This run uses the IHP SG13G2 PDK with a modified .lib file. The gates' delay, capacitance and power values were changed, so the results differ from those of the original IHP SG13G2. The other PDK files (.lef, .gds, wire RC) are unchanged.

**src/rtl/event_encoder_pkg.sv**
```systemverilog
// event_encoder_pkg: shared constants and helpers for the event encoder
package event_encoder_pkg;
  localparam int MAX_N = 6;
  localparam int MAX_SRC = 1 << MAX_N;
  function automatic int num_src(input int n);
    return 1 << n;
  endfunction
  function automatic logic [MAX_SRC-1:0] onehot(input logic [MAX_N-1:0] idx);
    return MAX_SRC'(1) << idx;
  endfunction
endpackage

```
**src/rtl/event_encoder_pick.sv**
```systemverilog
// event_pick: picks the next pending source (lowest set bit, or round-robin from ptr
// when EVENT_ENCODER_RR_EN is defined)
//   pending: pending sources   ptr: round-robin start   found: any pending   idx: chosen source
module event_pick
  import event_encoder_pkg::*;
#(
  parameter int N = 1
) (
  input  logic [2**N-1:0] pending,
  input  logic [N-1:0]    ptr,
  output logic            found,
  output logic [N-1:0]    idx
);
  localparam int S = num_src(N);
  logic [S-1:0] vec;
  logic [N-1:0] off;
`ifdef EVENT_ENCODER_RR_EN
  // rotate so ptr lands at bit 0; the offset found there maps back modulo S
  assign vec = S'({pending, pending} >> ptr);
  assign idx = off + ptr;
`else
  logic unused_ptr;
  assign unused_ptr = ^ptr;
  assign vec = pending;
  assign idx = off;
`endif
  always_comb begin
    off = '0;
    for (int i = S - 1; i >= 0; i--) off = vec[i] ? N'(i) : off;
  end
  assign found = |vec;
endmodule

```
**src/rtl/event_encoder.sv**
```systemverilog
// event_encoder: queues per-source event pulses and emits them one at a time as
// binary indices over a valid/ready handshake. Macro EVENT_ENCODER_RR_EN selects
// round-robin instead of lowest-index priority.
//   clk, rst_n (async, active low)   enable: allow loading the output stage
//   set: event pulses   pending: queued events
//   out_idx/out_onehot/out_valid/out_ready: output handshake
module event_encoder
  import event_encoder_pkg::*;
#(
  parameter int N = 1
) (
  input  logic            clk,
  input  logic            rst_n,
  input  logic            enable,
  input  logic [2**N-1:0] set,
  output logic [2**N-1:0] pending,
  output logic [N-1:0]    out_idx,
  output logic [2**N-1:0] out_onehot,
  output logic            out_valid,
  input  logic            out_ready
);
  localparam int S = num_src(N);
  logic [S-1:0] pending_q, pending_d, onehot_q, onehot_d, sel_oh, clr;
  logic [N-1:0] idx_q, idx_d, pick_idx, ptr;
  logic         valid_q, valid_d, found, free, load;
  event_pick #(.N(N)) u_pick (
    .pending(pending_q),
    .ptr    (ptr),
    .found  (found),
    .idx    (pick_idx)
  );
  always_comb begin
    sel_oh    = S'(onehot(MAX_N'(pick_idx)));
    free      = !valid_q || out_ready;
    load      = free && enable && found;
    clr       = load ? sel_oh : '0;
    // a new set pulse on the bit being granted keeps it pending
    pending_d = (pending_q & ~clr) | set;
    idx_d     = load ? pick_idx : idx_q;
    onehot_d  = load ? sel_oh : (free ? '0 : onehot_q);
    valid_d   = load || (valid_q && !out_ready);
  end
  always_ff @(posedge clk or negedge rst_n) begin
    if (!rst_n) begin
      pending_q <= '0;
      onehot_q  <= '0;
      idx_q     <= '0;
      valid_q   <= 1'b0;
    end else begin
      pending_q <= pending_d;
      onehot_q  <= onehot_d;
      idx_q     <= idx_d;
      valid_q   <= valid_d;
    end
  end
`ifdef EVENT_ENCODER_RR_EN
  logic [N-1:0] ptr_q, ptr_d;
  assign ptr_d = load ? pick_idx + N'(1) : ptr_q;
  always_ff @(posedge clk or negedge rst_n) begin
    if (!rst_n) ptr_q <= '0;
    else ptr_q <= ptr_d;
  end
  assign ptr = ptr_q;
`else
  assign ptr = '0;
`endif
  assign pending    = pending_q;
  assign out_idx    = idx_q;
  assign out_onehot = onehot_q;
  assign out_valid  = valid_q;
endmodule

```
**config.mk**
```make
export PLATFORM = ihp-sg13g2
export DESIGN_NAME = event_encoder
export DESIGN_NICKNAME = d
export VERILOG_FILES = /design/src/rtl/event_encoder_pkg.sv /design/src/rtl/event_encoder_pick.sv /design/src/rtl/event_encoder.sv
export SDC_FILE = /design/constraint.sdc
export NUM_CORES = 1
export LEC_CHECK = 0
export ABC_AREA = 1
export BUFFER_PORTS_ARGS = -buffer_cell sg13g2_buf_2
export CELL_PAD_IN_SITES_DETAIL_PLACEMENT = 1
export CELL_PAD_IN_SITES_GLOBAL_PLACEMENT = 1
export CORE_AREA = 20 20 83 86
export DETAILED_ROUTE_END_ITERATION = 16
export DIE_AREA = 0 0 103 106
export LIB_FILES = /design/modified/sg13g2_stdcell_typ_1p20V_25C.lib
export PLACE_DENSITY = 0.31
export SYNTH_ARGS = -nofsm -noshare
export SYNTH_HDL_FRONTEND = slang
export SYNTH_HIERARCHICAL = 1
export SYNTH_SLANG_ARGS = --single-unit
```
**constraint.sdc**
```tcl
create_clock -name clk -period 1.65 [get_ports clk]
set_clock_uncertainty 0.05 [all_clocks]
set_input_delay 0.0825 -clock clk [delete_from_list [all_inputs] [get_ports clk]]
set_output_delay 0.0825 -clock clk [all_outputs]
set_load 0.005 [all_outputs]
```
**ihp-sg13g2_excerpts/config.mk**
```make
# Some lines of ihp-sg13g2/config.mk
# A value set with ?= is a default, which the design's own settings replace.
export DONT_USE_CELLS += \
sg13g2_lgcp_1 \
sg13g2_sighold \
sg13g2_slgcp_1 \
sg13g2_dfrbp_2
export CORE_MARGIN ?= 17.5
export PLACE_DENSITY ?= 0.65
export MIN_ROUTING_LAYER    ?= Metal2
export MAX_ROUTING_LAYER    ?= Metal5
```
**ihp-sg13g2_excerpts/tech.lef**
```lef
# Some lines of ihp-sg13g2/lef/sg13g2_tech.lef
LAYER Metal1
  TYPE ROUTING ;
  DIRECTION HORIZONTAL ;
  PITCH 0.42 ;
  WIDTH 0.16 ;
END Metal1
LAYER Metal2
  TYPE ROUTING ;
  DIRECTION VERTICAL ;
  PITCH 0.48 ;
  WIDTH 0.20 ;
END Metal2
LAYER Metal3
  TYPE ROUTING ;
  DIRECTION HORIZONTAL ;
  PITCH 0.42 ;
  WIDTH 0.20 ;
END Metal3
LAYER Metal4
  TYPE ROUTING ;
  DIRECTION VERTICAL ;
  PITCH 0.48 ;
  WIDTH 0.20 ;
END Metal4
LAYER Metal5
  TYPE ROUTING ;
  DIRECTION HORIZONTAL ;
  PITCH 0.42 ;
  WIDTH 0.20 ;
END Metal5
# Some lines of ihp-sg13g2/lef/sg13g2_stdcell.lef
SITE CoreSite
  CLASS CORE ;
  SIZE 0.48 BY 3.78 ;
END CoreSite
```
**ihp-sg13g2_excerpts/setRC.tcl**
```tcl
# Some lines of ihp-sg13g2/setRC.tcl
# kohm/um and pF/um, for estimates until the routed wires are extracted.
set_layer_rc -layer Metal2 -resistance 2.53519E-03 -capacitance 1.69121E-04
set_layer_rc -layer Metal3 -resistance 1.54329E-03 -capacitance 1.82832E-04
set_layer_rc -layer Metal4 -resistance 6.31424E-04 -capacitance 1.66454E-04
set_layer_rc -layer Metal5 -resistance 6.84051E-04 -capacitance 8.57431E-05
set_wire_rc -signal -resistance 2.07259E-03 -capacitance 1.73072E-04
set_wire_rc -clock -resistance 2.48603E-03 -capacitance 1.44812E-04
```
**ihp-sg13g2_excerpts/modified/cells.lib**
```liberty
/* modified .lib (not the original values) */
/* An excerpt, not the whole library; the values are the modified ones that the flow read. Cells:
   for some kinds of gate, the type with the most total area after synthesis of the first run. It
   also covers part of the worst setup path after layout of the first run. Some of that path's arcs
   have their delay table, with only the index points near the path's slews and loads. The other
   tables are samples, cut to their first index points. Other cells, attributes and tables are
   omitted. */
/* /design/modified/sg13g2_stdcell_typ_1p20V_25C.lib (modified) */
library (sg13g2_stdcell_typ_1p20V_25C) {
  delay_model : table_lookup;
  capacitive_load_unit (1,pf);
  leakage_power_unit : "1pW";
  time_unit : "1ns";
  voltage_unit : "1V";
  nom_voltage : 1.2;
  power_lut_template (POWER_7x7ds1) {
    variable_1 : input_transition_time;
    variable_2 : total_output_net_capacitance;
  }
  lu_table_template (TIMING_DELAY_7x7ds1) {
    variable_1 : input_net_transition;
    variable_2 : total_output_net_capacitance;
  }
  power_lut_template (passive_POWER_7x1ds1) {
    variable_1 : input_transition_time;
  }
  cell (sg13g2_a21oi_1) {
    area : 9.072;
    cell_leakage_power : 227.809;
    pin (Y) {
      direction : "output";
      function : "!((A1*A2)+B1)";
      timing () {
        related_pin : "A1";
        timing_sense : negative_unate;
        timing_type : combinational;
        cell_fall (TIMING_DELAY_7x7ds1) {
          index_1 ("0.0966, 0.174, 0.3294");
          index_2 ("0.001, 0.0234, 0.039");
          values ( \
            "0.0693189, 0.17805, 0.2433", \
            "0.087735, 0.215368, 0.284248", \
            "0.113246, 0.27447, 0.354699" \
          );
        }
      }
      internal_power () {
        related_pin : "B1";
        rise_power (POWER_7x7ds1) {
          index_1 ("0.0186, 0.0966");
          index_2 ("0.001, 0.0234");
          values ( \
            "0.00158744, 0.00190417", \
            "0.00154536, 0.00172801" \
          );
        }
      }
    }
    pin (A1) {
      direction : "input";
      capacitance : 0.00373726;
    }
    pin (A2) {
      direction : "input";
      capacitance : 0.00378137;
    }
    pin (B1) {
      direction : "input";
      capacitance : 0.00356908;
    }
  }
  cell (sg13g2_dfrbpq_1) {
    area : 48.9888;
    cell_leakage_power : 699.407;
    pin (Q) {
      direction : "output";
      function : "IQ";
      timing () {
        related_pin : "CLK";
        timing_sense : non_unate;
        timing_type : rising_edge;
        cell_rise (TIMING_DELAY_7x7ds1) {
          index_1 ("0.0186, 0.0966");
          index_2 ("0.001, 0.0234, 0.039");
          values ( \
            "0.281362, 0.398801, 0.47677", \
            "0.348989, 0.467464, 0.545641" \
          );
        }
      }
    }
    pin (CLK) {
      direction : "input";
      capacitance : 0.0025758;
      internal_power () {
        rise_power (passive_POWER_7x1ds1) {
          index_1 ("0.0186, 0.0966, 0.174");
          values ( \
            "0.00916884, 0.00884821, 0.00887013" \
          );
        }
      }
    }
    pin (D) {
      direction : "input";
      capacitance : 0.00132025;
    }
    pin (RESET_B) {
      direction : "input";
      capacitance : 0.00473059;
    }
    ff (IQ,IQN) {
      clear : "RESET_B'";
      clocked_on : "CLK";
      next_state : "D";
    }
  }
  cell (sg13g2_inv_1) {
    area : 5.4432;
    cell_leakage_power : 137.347;
    pin (Y) {
      direction : "output";
      function : "!(A)";
      timing () {
        related_pin : "A";
        timing_sense : negative_unate;
        timing_type : combinational;
        cell_fall (TIMING_DELAY_7x7ds1) {
          index_1 ("0.0186, 0.0966");
          index_2 ("0.001, 0.0234");
          values ( \
            "0.029428, 0.106779", \
            "0.0587326, 0.174418" \
          );
        }
      }
      internal_power () {
        related_pin : "A";
        rise_power (POWER_7x7ds1) {
          index_1 ("0.0186, 0.0966");
          index_2 ("0.001, 0.0234");
          values ( \
            "0.00144245, 0.0018549", \
            "0.00144202, 0.00162531" \
          );
        }
      }
    }
    pin (A) {
      direction : "input";
      capacitance : 0.00378503;
    }
  }
  cell (sg13g2_nand2_2) {
    area : 10.8864;
    cell_leakage_power : 308.342;
    pin (Y) {
      direction : "output";
      function : "!(A*B)";
      timing () {
        related_pin : "B";
        timing_sense : negative_unate;
        timing_type : combinational;
        cell_fall (TIMING_DELAY_7x7ds1) {
          index_1 ("0.0186, 0.0966");
          index_2 ("0.001, 0.0468, 0.078");
          values ( \
            "0.0593654, 0.235737, 0.353428", \
            "0.101519, 0.301171, 0.420129" \
          );
        }
      }
    }
    pin (A) {
      direction : "input";
      capacitance : 0.00626261;
    }
    pin (B) {
      direction : "input";
      capacitance : 0.00639871;
    }
  }
  cell (sg13g2_nor2_2) {
    area : 10.8864;
    cell_leakage_power : 291.915;
    pin (Y) {
      direction : "output";
      function : "!(A+B)";
      timing () {
        related_pin : "B";
        timing_sense : negative_unate;
        timing_type : combinational;
        cell_fall (TIMING_DELAY_7x7ds1) {
          index_1 ("0.174, 0.3294");
          index_2 ("0.001, 0.0234, 0.039");
          values ( \
            "0.0529542, 0.123022, 0.154239", \
            "0.06603, 0.163886, 0.205514" \
          );
        }
      }
    }
    pin (A) {
      direction : "input";
      capacitance : 0.00713808;
    }
    pin (B) {
      direction : "input";
      capacitance : 0.00689331;
    }
  }
  cell (sg13g2_tielo) {
    area : 7.2576;
    cell_leakage_power : 120.324;
    pin (L_LO) {
      direction : "output";
      function : "0";
    }
  }
}
```
# results with the modified .lib
# The excerpt's cells in the synthesized netlist of the first run
# cell count area_um2
set synth_cells_by_type {}
lappend synth_cells_by_type {dfrbpq_1 6 293.9}
lappend synth_cells_by_type {inv_1 11 59.9}
lappend synth_cells_by_type {a21oi_1 4 36.3}
lappend synth_cells_by_type {nor2_2 3 32.7}
lappend synth_cells_by_type {nand2_2 1 10.9}
lappend synth_cells_by_type {tielo 1 7.3}
lappend synth_cells_by_type {{types not in the excerpt (5)} 7 70.7}
lappend synth_cells_by_type {{all cells} 33 511.6}

# Worst setup path after layout of the first run, arc by arc
# Extracted parasitics: loads include the wires, and delays are computed at the effective capacitance, not at the whole load.
dict set report layout_path_start {
  path_kind {reg-to-reg}
  launch_clk_at_ns 0.1676
}
# cell arc edge_in_out input_wire_delay_ns input_slew_ns output_load_pF arc_delay_ns
set layout_path_arcs {}
lappend layout_path_arcs {dfrbpq_1 {CLK -> Q} {rise -> rise} 0.0000 0.0426 0.0268 0.4366}
lappend layout_path_arcs {nor2_2 {B -> Y} {rise -> fall} 0.0002 0.2059 0.0047 0.0681}
lappend layout_path_arcs {inv_1 {A -> Y} {fall -> rise} 0.0000 0.0489 0.0128 0.0985}
lappend layout_path_arcs {nand2_2 {B -> Y} {rise -> fall} 0.0001 0.0932 0.0077 0.1289}
lappend layout_path_arcs {nor2_2 {B -> Y} {fall -> rise} 0.0001 0.0733 0.0306 0.1573}
lappend layout_path_arcs {a21oi_1 {A1 -> Y} {rise -> fall} 0.0005 0.1555 0.0048 0.1039}
lappend layout_path_arcs {nor2b_1 {A -> Y} {fall -> rise} 0.0000 0.0701 0.0042 0.0772}
lappend layout_path_arcs {inv_1 {A -> Y} {rise -> fall} 0.0000 0.0669 0.0022 0.0532}
dict set report layout_capture {
  arrival_time_ns 1.2924
  required_time_ns 1.5664
  setup_slack_ns 0.2740
}

# results with the modified .lib
==> impl_metrics.csv, run 1 <==
group,metric,value,unit
timing,fin_crit_sh,0.8339,
timing,hold_viol,0,
global_route,grt_pass1_vias,273,
logic_synthesis,avgSynthCellArea,15.76,um2
global_route,top_usage_layer,"Metal2",
global_route,grt_max_degree,7,
clocking,cts_setup_buffers,0,
timing,timing.hold.ws,114.4,ps
timing,drv_fanout,0,
detailed_routing,drc,0,
place,place_congestion,0.4729,
floorplan,taps,0,
detailed_routing,vias,211,
finish,drive_above_1_share,0.4348,
detailed_routing,wire_per_inst,22.07,um
power,ir_drop,1.280,mV
setup_path,cp_data_required_time,1570,ps
detailed_routing,drtIter0Drc,4,
logic_synthesis,netlist_instances,32,
global_route,grt_pass1_wl,1.699,mm
finish,antenna_cells,0,
clocking,cts.sinks,6,
timing,worst_pin_slew,205.9,ps
setup_path,critPathCaptureType,"register",
timing,period_needed,1376,ps
floorplan,start_util,0.1337,
detailed_routing,wl,1.015,mm
floorplan,die_w,103,um
timing,setup_tns,0,ps
global_route,metal2_usage,0.03264,
setup_path,crit_path_max_fanout,6,
detailed_routing,ant_nets,0,
floorplan,fp.dieH,106,um
timing,max-slew-margin-rel,0.9179,
status,status,"complete, no violations",
floorplan,design.core.area,3774,um2
setup_path,cp.arrival,1290,ps
global_route,antenna_found_initial,0,
setup_path,worstSetupPathType,"register to register",
logic_synthesis,synth_area,504.4,um2
timing,setup_viol,0,
power,p_leak,401.9,nW
clocking,cts.clk_slew.worst_paths,50,ps
logic_synthesis,yosys_warnings,4,
power,total_power,0.2659,mW
timing,drv_slew,0,
timing,fin_ws,274.0,ps
floorplan,fp-row-count,16,
detailed_routing,vias_per_cell,4.587,
clocking,cts_buffers,3,
floorplan,die_area,10920,um2
clocking,cts_max_path_buffers,2,
global_route,grtUsagemetal4,0,
detailed_routing,firstDrtPassIters,2,
clocking,cts_root_buffer,"buf_2",
global_route,grt_usage,0.01570,
place,dpl.hpwl,866.6,um
min_path,hp-class,"primary input to register",
finish,fill_cells,293,
clocking,cts_max_level,1,
clocking,cts_tree,"done",
timing,fmax,0.7268,GHz
timing,rsz0062_at_grt,"no",
place,io_buffers,11,
setup_path,startpoint_type,"register",
floorplan,num_io_pins,12,
flow_run,max_cap_viol_count,0,
global_route,grt_overflow,0,
finish,area_delta_synth_final,25.18,%
logic_synthesis,syn-num-nets,38,
place,dp_slack,253.2,ps
global_route,grt_util_metal3,0.03028,
clocking,ctsResizeCount,0,
power,power_density,421.0,nW/um2
finish,nets,54,
clocking,ctsHoldBuffers,0,
clocking,clkLatencyLatePin,170,ps
==> registers in the layout (all words and copies together), names as in the netlist <==
name and cells:
out_onehot 2, out_idx 1, out_valid 1, pending 2
==> power by group <==
group | total (mW) | switching, mW | internal, mW
Sequential | 0.178 | 0.00734 | 0.171
Clock | 0.0560 | 0.0328 | 0.0228
Combinational | 0.0315 | 0.0186 | 0.0130
Total | 0.266 | 0.0587 | 0.207
==> cell type report <==
cell class	instances	area, um2	share of cell area
sequential	6	293.9	0.4655
timing repair buffer	11	99.79	0.1580
multi-input combinational	14	139.7	0.2213
clock buffer	3	27.22	0.04310
inverter	12	70.76	0.1121
==> layer usage <==
layer / vias up / wire [um]
Metal5: - / 0
Metal4: 0 / 0
Metal2: 85 / 484
Metal1: 126 / -
Metal3: 0 / 530
==> placed cells by master (no fill, tap or decap), drive strengths merged <==
master	instances
a22oi	2
nor2	4
dfrbpq	6
inv	12
a21oi	4
nand2	1
nor2b	3
buf	14
==> metrics by stage <==
step,cell area (um2),std cells,util
6_report,631.4,46,0.1673
5_1_grt,631.4,46,0.1673
3_3_place_gp,604.2,43,0.1601
4_1_cts,631.4,46,0.1673
2_1_floorplan,504.4,32,-
3_5_place_dp,604.2,43,0.1601
==> critical path: stages, from the launching register on <==
cell and delay (ps):
dfrbpq_1 440, nor2_2 70, inv_1 100, nand2_2 130, nor2_2 160, a21oi_1 100, nor2b_1 80, inv_1 50
==> path summary, 6_finish.rpt <==
| path | from | end | slack [ps] | cells past startpoint |
|---|---|---|---|---|
| max | pending[0] | pending[0] | 270 | 7 |
| min | enable | out_valid | 110 | 3 |
| max reg2reg | pending[0] | pending[0] | 270 | 7 |
| min reg2reg | out_idx | out_idx | 470 | 2 |
| max in group asynchronous | rst_n | pending[0] | 1310 | 1 |
| min in group asynchronous | rst_n | out_onehot[0] | 210 | 1 |
(Power assumes the default switching activity.)
==> run 2, diff against run 1 <==
--- a/config.mk
+++ b/config.mk
@@ -13,7 +13,7 @@
 export DETAILED_ROUTE_END_ITERATION = 16
 export DIE_AREA = 0 0 103 106
 export LIB_FILES = /design/modified/sg13g2_stdcell_typ_1p20V_25C.lib
-export PLACE_DENSITY = 0.31
+export PLACE_DENSITY = 0.32
 export SYNTH_ARGS = -nofsm -noshare
 export SYNTH_HDL_FRONTEND = slang
 export SYNTH_HIERARCHICAL = 1
==> constraint.sdc (replaced) <==
create_clock -name clk -period 1.2 [get_ports clk]
set_clock_uncertainty 0.05 [all_clocks]
set_input_delay 0.06 -clock clk [delete_from_list [all_inputs] [get_ports clk]]
set_output_delay 0.06 -clock clk [all_outputs]
set_load 0.005 [all_outputs]
# results with the modified .lib
==> run 2 against run 1 <==
  * Sequential share of layout area shrank 6.6 points
  * Sequential power grew 37%
  * Non-clock buffer count grew 12
  * Total power grew 46%
  * Wire length grew 16%
  * Global-route usage grew 0.14 points
  * First-iteration DRC count shrank 25%
  * Critical endpoint is now out_onehot[1]
  * Largest power group unchanged
  * The flow now finishes with violations (negative setup slack)
  * Fmax grew 10%
==> impl_metrics.csv, run 2 (synthesized netlist as in run 1, its figures left out) <==
group,metric,value,unit
setup_path,cp.arrival,1170,ps
place,io_buffers,11,
finish,fill_cells,302,
timing,fmax,0.8005,GHz
power,p_int,0.2967,mW
finish,antenna_cells,0,
global_route,grtUsagemetal4,0,
status,failed_checks,"negative setup slack",
clocking,cts_max_level,1,
timing,timing.hold.ws,86.51,ps
global_route,grt_util_metal3,0.02831,
floorplan,num_io_pins,12,
detailed_routing,firstDrtPassIters,2,
status,status,"finished with violations",
setup_path,worstSetupPathType,"register to register",
flow_run,max_cap_viol_count,0,
detailed_routing,wire_per_inst,19.95,um
global_route,grt_usage,0.01715,
timing,drv_fanout,0,
timing,setup_viol,5,
floorplan,fp.dieH,106,um
place,dpl.hpwl,972.1,um
power,p_leak,380.3,nW
clocking,cts.sinks,6,
finish,final_area,743.9,um2
min_path,hp-class,"primary input to register",
place,place_congestion,0.4710,
detailed_routing,ant_nets,0,
timing,hold_viol,0,
finish,nets,66,
power,power_density,523.5,nW/um2
finish,final_common_cell,"buf_2",
floorplan,start_util,0.1337,
clocking,cts.clk_slew.worst_paths,50,ps
floorplan,taps,0,
detailed_routing,vias_per_cell,4.288,
global_route,top_usage_layer,"Metal2",
timing,worst_pin_slew,177.7,ps
clocking,clkLatencyLatePin,180,ps
setup_path,startpoint_type,"register",
clocking,cts_max_path_buffers,2,
floorplan,die_w,103,um
floorplan,fp-row-count,16,
global_route,grt_max_degree,7,
detailed_routing,drtIter0Drc,3,
clocking,cts_buffers,3,
setup_path,critPathCaptureType,"register",
power,p_sw_frac,0.2372,
finish,mostFrequentLayoutCells,"buf_2 (14), buf_1 (13), inv_1 (9)",
clocking,cts_tree,"done",
global_route,grt_pass1_vias,277,
power,p_sw,0.09238,mW
timing,fin_ws,-49.27,ps
timing,drv_slew,0,
power,power_frac_seq,0.627,
global_route,antenna_found_initial,0,
setup_path,crit_path_max_fanout,6,
detailed_routing,vias,253,
global_route,grt_pass1_wl,1.792,mm
power,ir_drop,1.485,mV
timing,max-slew-margin-rel,0.9291,
detailed_routing,drc,0,
global_route,metal2_usage,0.04230,
global_route,grt_overflow,0,
timing,fin_crit_sh,1.041,
floorplan,design.core.area,3774,um2
floorplan,die_area,10920,um2
place,placed_cell_area,665.9,um2
finish,drive_above_1_share,0.4407,
clocking,ctsHoldBuffers,0,
clocking,cts_root_buffer,"buf_2",
power,p_comb_frac,0.149,
setup_path,cp_data_required_time,1120,ps
timing,rsz0062_at_grt,"yes",
finish,area_delta_synth_final,47.48,%
timing,period_needed,1249,ps
detailed_routing,wl,1.177,mm
power,clkPwrFrac,0.224,
==> run 2: cell type report <==
cell class                 count  area (um2)  area share
multi-input combinational     14       150.6      0.2024
inverter                      12       74.39      0.1000
sequential                     6       297.6      0.4000
clock buffer                   4       34.47     0.04634
timing repair buffer          23       186.9      0.2512
==> run 2: final timing paths <==
path / start / endpoint / depth (start not counted) / slack (ps)
min in group asynchronous: rst_n / out_onehot[0] / 1 / 170
max reg2reg: pending[1] / out_onehot[1] / 7 / -50
min: enable / out_valid / 3 / 90
max: pending[1] / out_onehot[1] / 7 / -50
max in group asynchronous: rst_n / out_idx / 1 / 880
min reg2reg: out_idx / out_idx / 2 / 460
==> run 2: repair_timing <==
item | CTS | global route
pin swaps | 3 | 5
endpoints found under the hold margin | 0 | 0
setup buffers | 3 | 1
setup endpoints to repair | 3 | 5
gates resized for setup | 4 | 0
==> run 2: stage by stage <==
stage,setup slack [ps],total power [mW],util,TNS [ps],instances
after floorplan,5.755,0.2704,-,0,32
after global placement,-59.40,0.3029,0.1764,-108.4,51
after detailed placement,-62.67,0.3028,0.1764,-105.8,51
after CTS,-40.87,0.3974,0.1952,-139.2,58
after global routing,-155.2,0.4181,0.1971,-661.1,59
final,-49.27,0.3894,0.1971,-154.2,59
==> run 2: layer usage <==
metal   share of wire  vias to the layer above  wire, um
Metal5              0                        -         0
Metal4              0                        0         0
Metal3           0.41                        0       485
Metal2           0.59                      100       692
Metal1              -                      153         -
==> run 2: worst max-delay path: stages, from the launching register on <==
cell and delay (ps):
dfrbpq_2 350, nor2_2 60, inv_2 60, nand2_2 100, nor2_2 180, buf_1 140, a22oi_1 60, inv_1 50
==> run 2: power groups by stage <==
stage	clock [mW]	combinational [mW]	sequential, mW
global route	0.105	0.0676	0.246
floorplan	0	0.0223	0.248
finish	0.0872	0.0580	0.244
detailed placement	0	0.0550	0.248
CTS	0.0925	0.0605	0.244
global placement	0	0.0556	0.247
==> run 3, diff against run 2 <==
--- a/config.mk
+++ b/config.mk
@@ -13,7 +13,7 @@
 export DETAILED_ROUTE_END_ITERATION = 16
 export DIE_AREA = 0 0 103 106
 export LIB_FILES = /design/modified/sg13g2_stdcell_typ_1p20V_25C.lib
-export PLACE_DENSITY = 0.32
+export PLACE_DENSITY = 0.31
 export SYNTH_ARGS = -nofsm -noshare
 export SYNTH_HDL_FRONTEND = slang
 export SYNTH_HIERARCHICAL = 1
==> constraint.sdc (replaced) <==
create_clock -name clk -period 1.4 [get_ports clk]
set_clock_uncertainty 0.05 [all_clocks]
set_input_delay 0.07 -clock clk [delete_from_list [all_inputs] [get_ports clk]]
set_output_delay 0.07 -clock clk [all_outputs]
set_load 0.005 [all_outputs]
# results with the modified .lib
==> run 3 against run 2 <==
  * Fmax fell by 2.5%
  * Global-route usage fell by 0.12 points
  * Cell area fell by 13%
  * Highest routed layer unchanged
  * The flow now finishes without violations
==> impl_metrics.csv, run 3 (synthesized netlist as in run 1, its figures left out) <==
group,metric,value,unit
clocking,clkLatencyLatePin,170,ps
detailed_routing,wire_per_inst,22.23,um
clocking,cts_buffers,3,
timing,drv_slew,0,
clocking,cts.sinks,6,
power,p_leak,394.9,nW
detailed_routing,ant_nets,0,
floorplan,fp-row-count,16,
setup_path,startpoint_type,"register",
finish,area_delta_synth_final,28.42,%
setup_path,timing.critical_path.buf_inv,2,
floorplan,fp.dieH,106,um
clocking,ctsHoldBuffers,0,
timing,setup_viol,0,
timing,hold_viol,0,
floorplan,taps,0,
timing,fmax,0.7801,GHz
floorplan,die_area,10920,um2
global_route,grt_overflow,0,
detailed_routing,drtIter0Drc,12,
timing,fin_crit_sh,0.9156,
clocking,cts_root_buffer,"buf_2",
global_route,grt_max_degree,7,
clocking,cts_max_level,1,
setup_path,timing.rr.end,"pending[1]",
timing,drv_fanout,0,
floorplan,die_w,103,um
detailed_routing,firstDrtPassIters,2,
timing,max-slew-margin-rel,0.9373,
clocking,cts_tree,"done",
setup_path,rrSetupSlack,120,ps
setup_path,critPathCaptureType,"register",
finish,nets,56,
power,ir_drop,0.5529,mV
floorplan,design.core.area,3774,um2
finish,mostFrequentLayoutCells,"buf_2 (14), inv_1 (11), dfrbpq_1 (5)",
clocking,cts.clk_slew.worst_paths,40,ps
detailed_routing,drc,0,
clocking,cts_max_path_buffers,2,
setup_path,r2r_cells,7,
finish,antenna_cells,0,
timing,setup_tns,0,ps
floorplan,start_util,0.1337,
global_route,grt_pass1_vias,267,
setup_path,critPathTopFamily,"simple AND/OR/NAND/NOR gates",
power,power_density,490.4,nW/um2
setup_path,crit_path_max_fanout,6,
place,io_buffers,11,
detailed_routing,vias_per_cell,4.583,
finish,final_area,647.7,um2
flow_run,max_cap_viol_count,0,
finish,drive_above_1_share,0.4375,
place,dpl.hpwl,911.5,um
floorplan,num_io_pins,12,
setup_path,critPathSlowestCell,"dfrbpq_1",
place,place_congestion,0.4733,
setup_path,cp.arrival,1210,ps
setup_path,slowest_delay,360,ps
finish,final_core_util,0.1716,
setup_path,r2r_start,"pending[0]",
global_route,grt_usage,0.01599,
timing,rsz0062_at_grt,"no",
setup_path,crit_path_start,"pending[0]",
timing,worst_pin_slew,157.2,ps
finish,final_common_cell,"buf_2",
detailed_routing,wl,1.067,mm
place,placed_cell_area,618.7,um2
setup_path,worstSetupPathType,"register to register",
global_route,grt_pass1_wl,1.692,mm
detailed_routing,vias,220,
setup_path,crit_end,"pending[1]",
min_path,hp-class,"primary input to register",
finish,fill_cells,300,
status,status,"complete, no violations",
setup_path,cp.depth,7,
timing,period_needed,1282,ps
global_route,antenna_found_initial,0,
setup_path,cp_data_required_time,1320,ps
setup_path,crit_chain,"nor2_2 > inv_1 > nand2_2 > nor2_2 > a21oi_1 > nor2b_1 > inv_1",
==> run 3: area by class of cell <==
class / count / area [um2] / share of cell area
flip-flops and latches: 6 / 295.7 / 0.4566
repair buffers: 13 / 114.3 / 0.1765
multi-input cells: 14 / 139.7 / 0.2157
inverters: 12 / 70.76 / 0.1092
clock buffers: 3 / 27.22 / 0.04202
==> run 3: where the power goes <==
part	internal [mW]	switching, mW	total (mW)
registers	0.202	0.00693	0.209
clock network	0.0269	0.0409	0.0682
logic	0.0160	0.0247	0.0407
total	0.245	0.0725	0.318
==> run 3: stage by stage <==
step,cells,setup WS (ps),hold WS (ps),power (mW)
3_5_place_dp,45,117.0,302.8,0.2542
5_1_grt,48,14.98,169.1,0.3335
4_1_cts,48,95.64,107.3,0.3219
6_report,48,118.1,105.1,0.3176
3_3_place_gp,45,117.7,299.8,0.2537
2_1_floorplan,32,149.1,188.7,0.2306
==> run 3: per-layer routing <==
metal | track usage | vias up | wire length, um
Metal1 | - | 131 | -
Metal2 | 0.03540 | 89 | 527
Metal3 | 0.02930 | 0 | 539
Metal4 | 0 | 0 | 0
Metal5 | 0 | - | 0
==> run 3: worst min-delay path, delay by kind of cell <==
kind,cells,cell delay (ps)
buffers and inverters,2,130
AOI/OAI and AO/OA,1,80
==> run 3: worst min-delay path by stage <==
| stage | startpoint | to | slack [ps] | cells after the start |
|---|---|---|---|---|
| finish | enable | out_valid | 110 | 3 |
| global route | enable | out_valid | 170 | 3 |
| CTS | enable | out_valid | 110 | 3 |
| detailed placement | enable | out_valid | 300 | 3 |
| global placement | enable | out_valid | 300 | 3 |
| floorplan | rst_n | out_idx | 190 | 0 |
==> run 3: what timing repair did <==
item	4_1_cts	5_1_grt
resized for setup	0	1
setup buffers	0	0
endpoints found under the setup margin	0	1
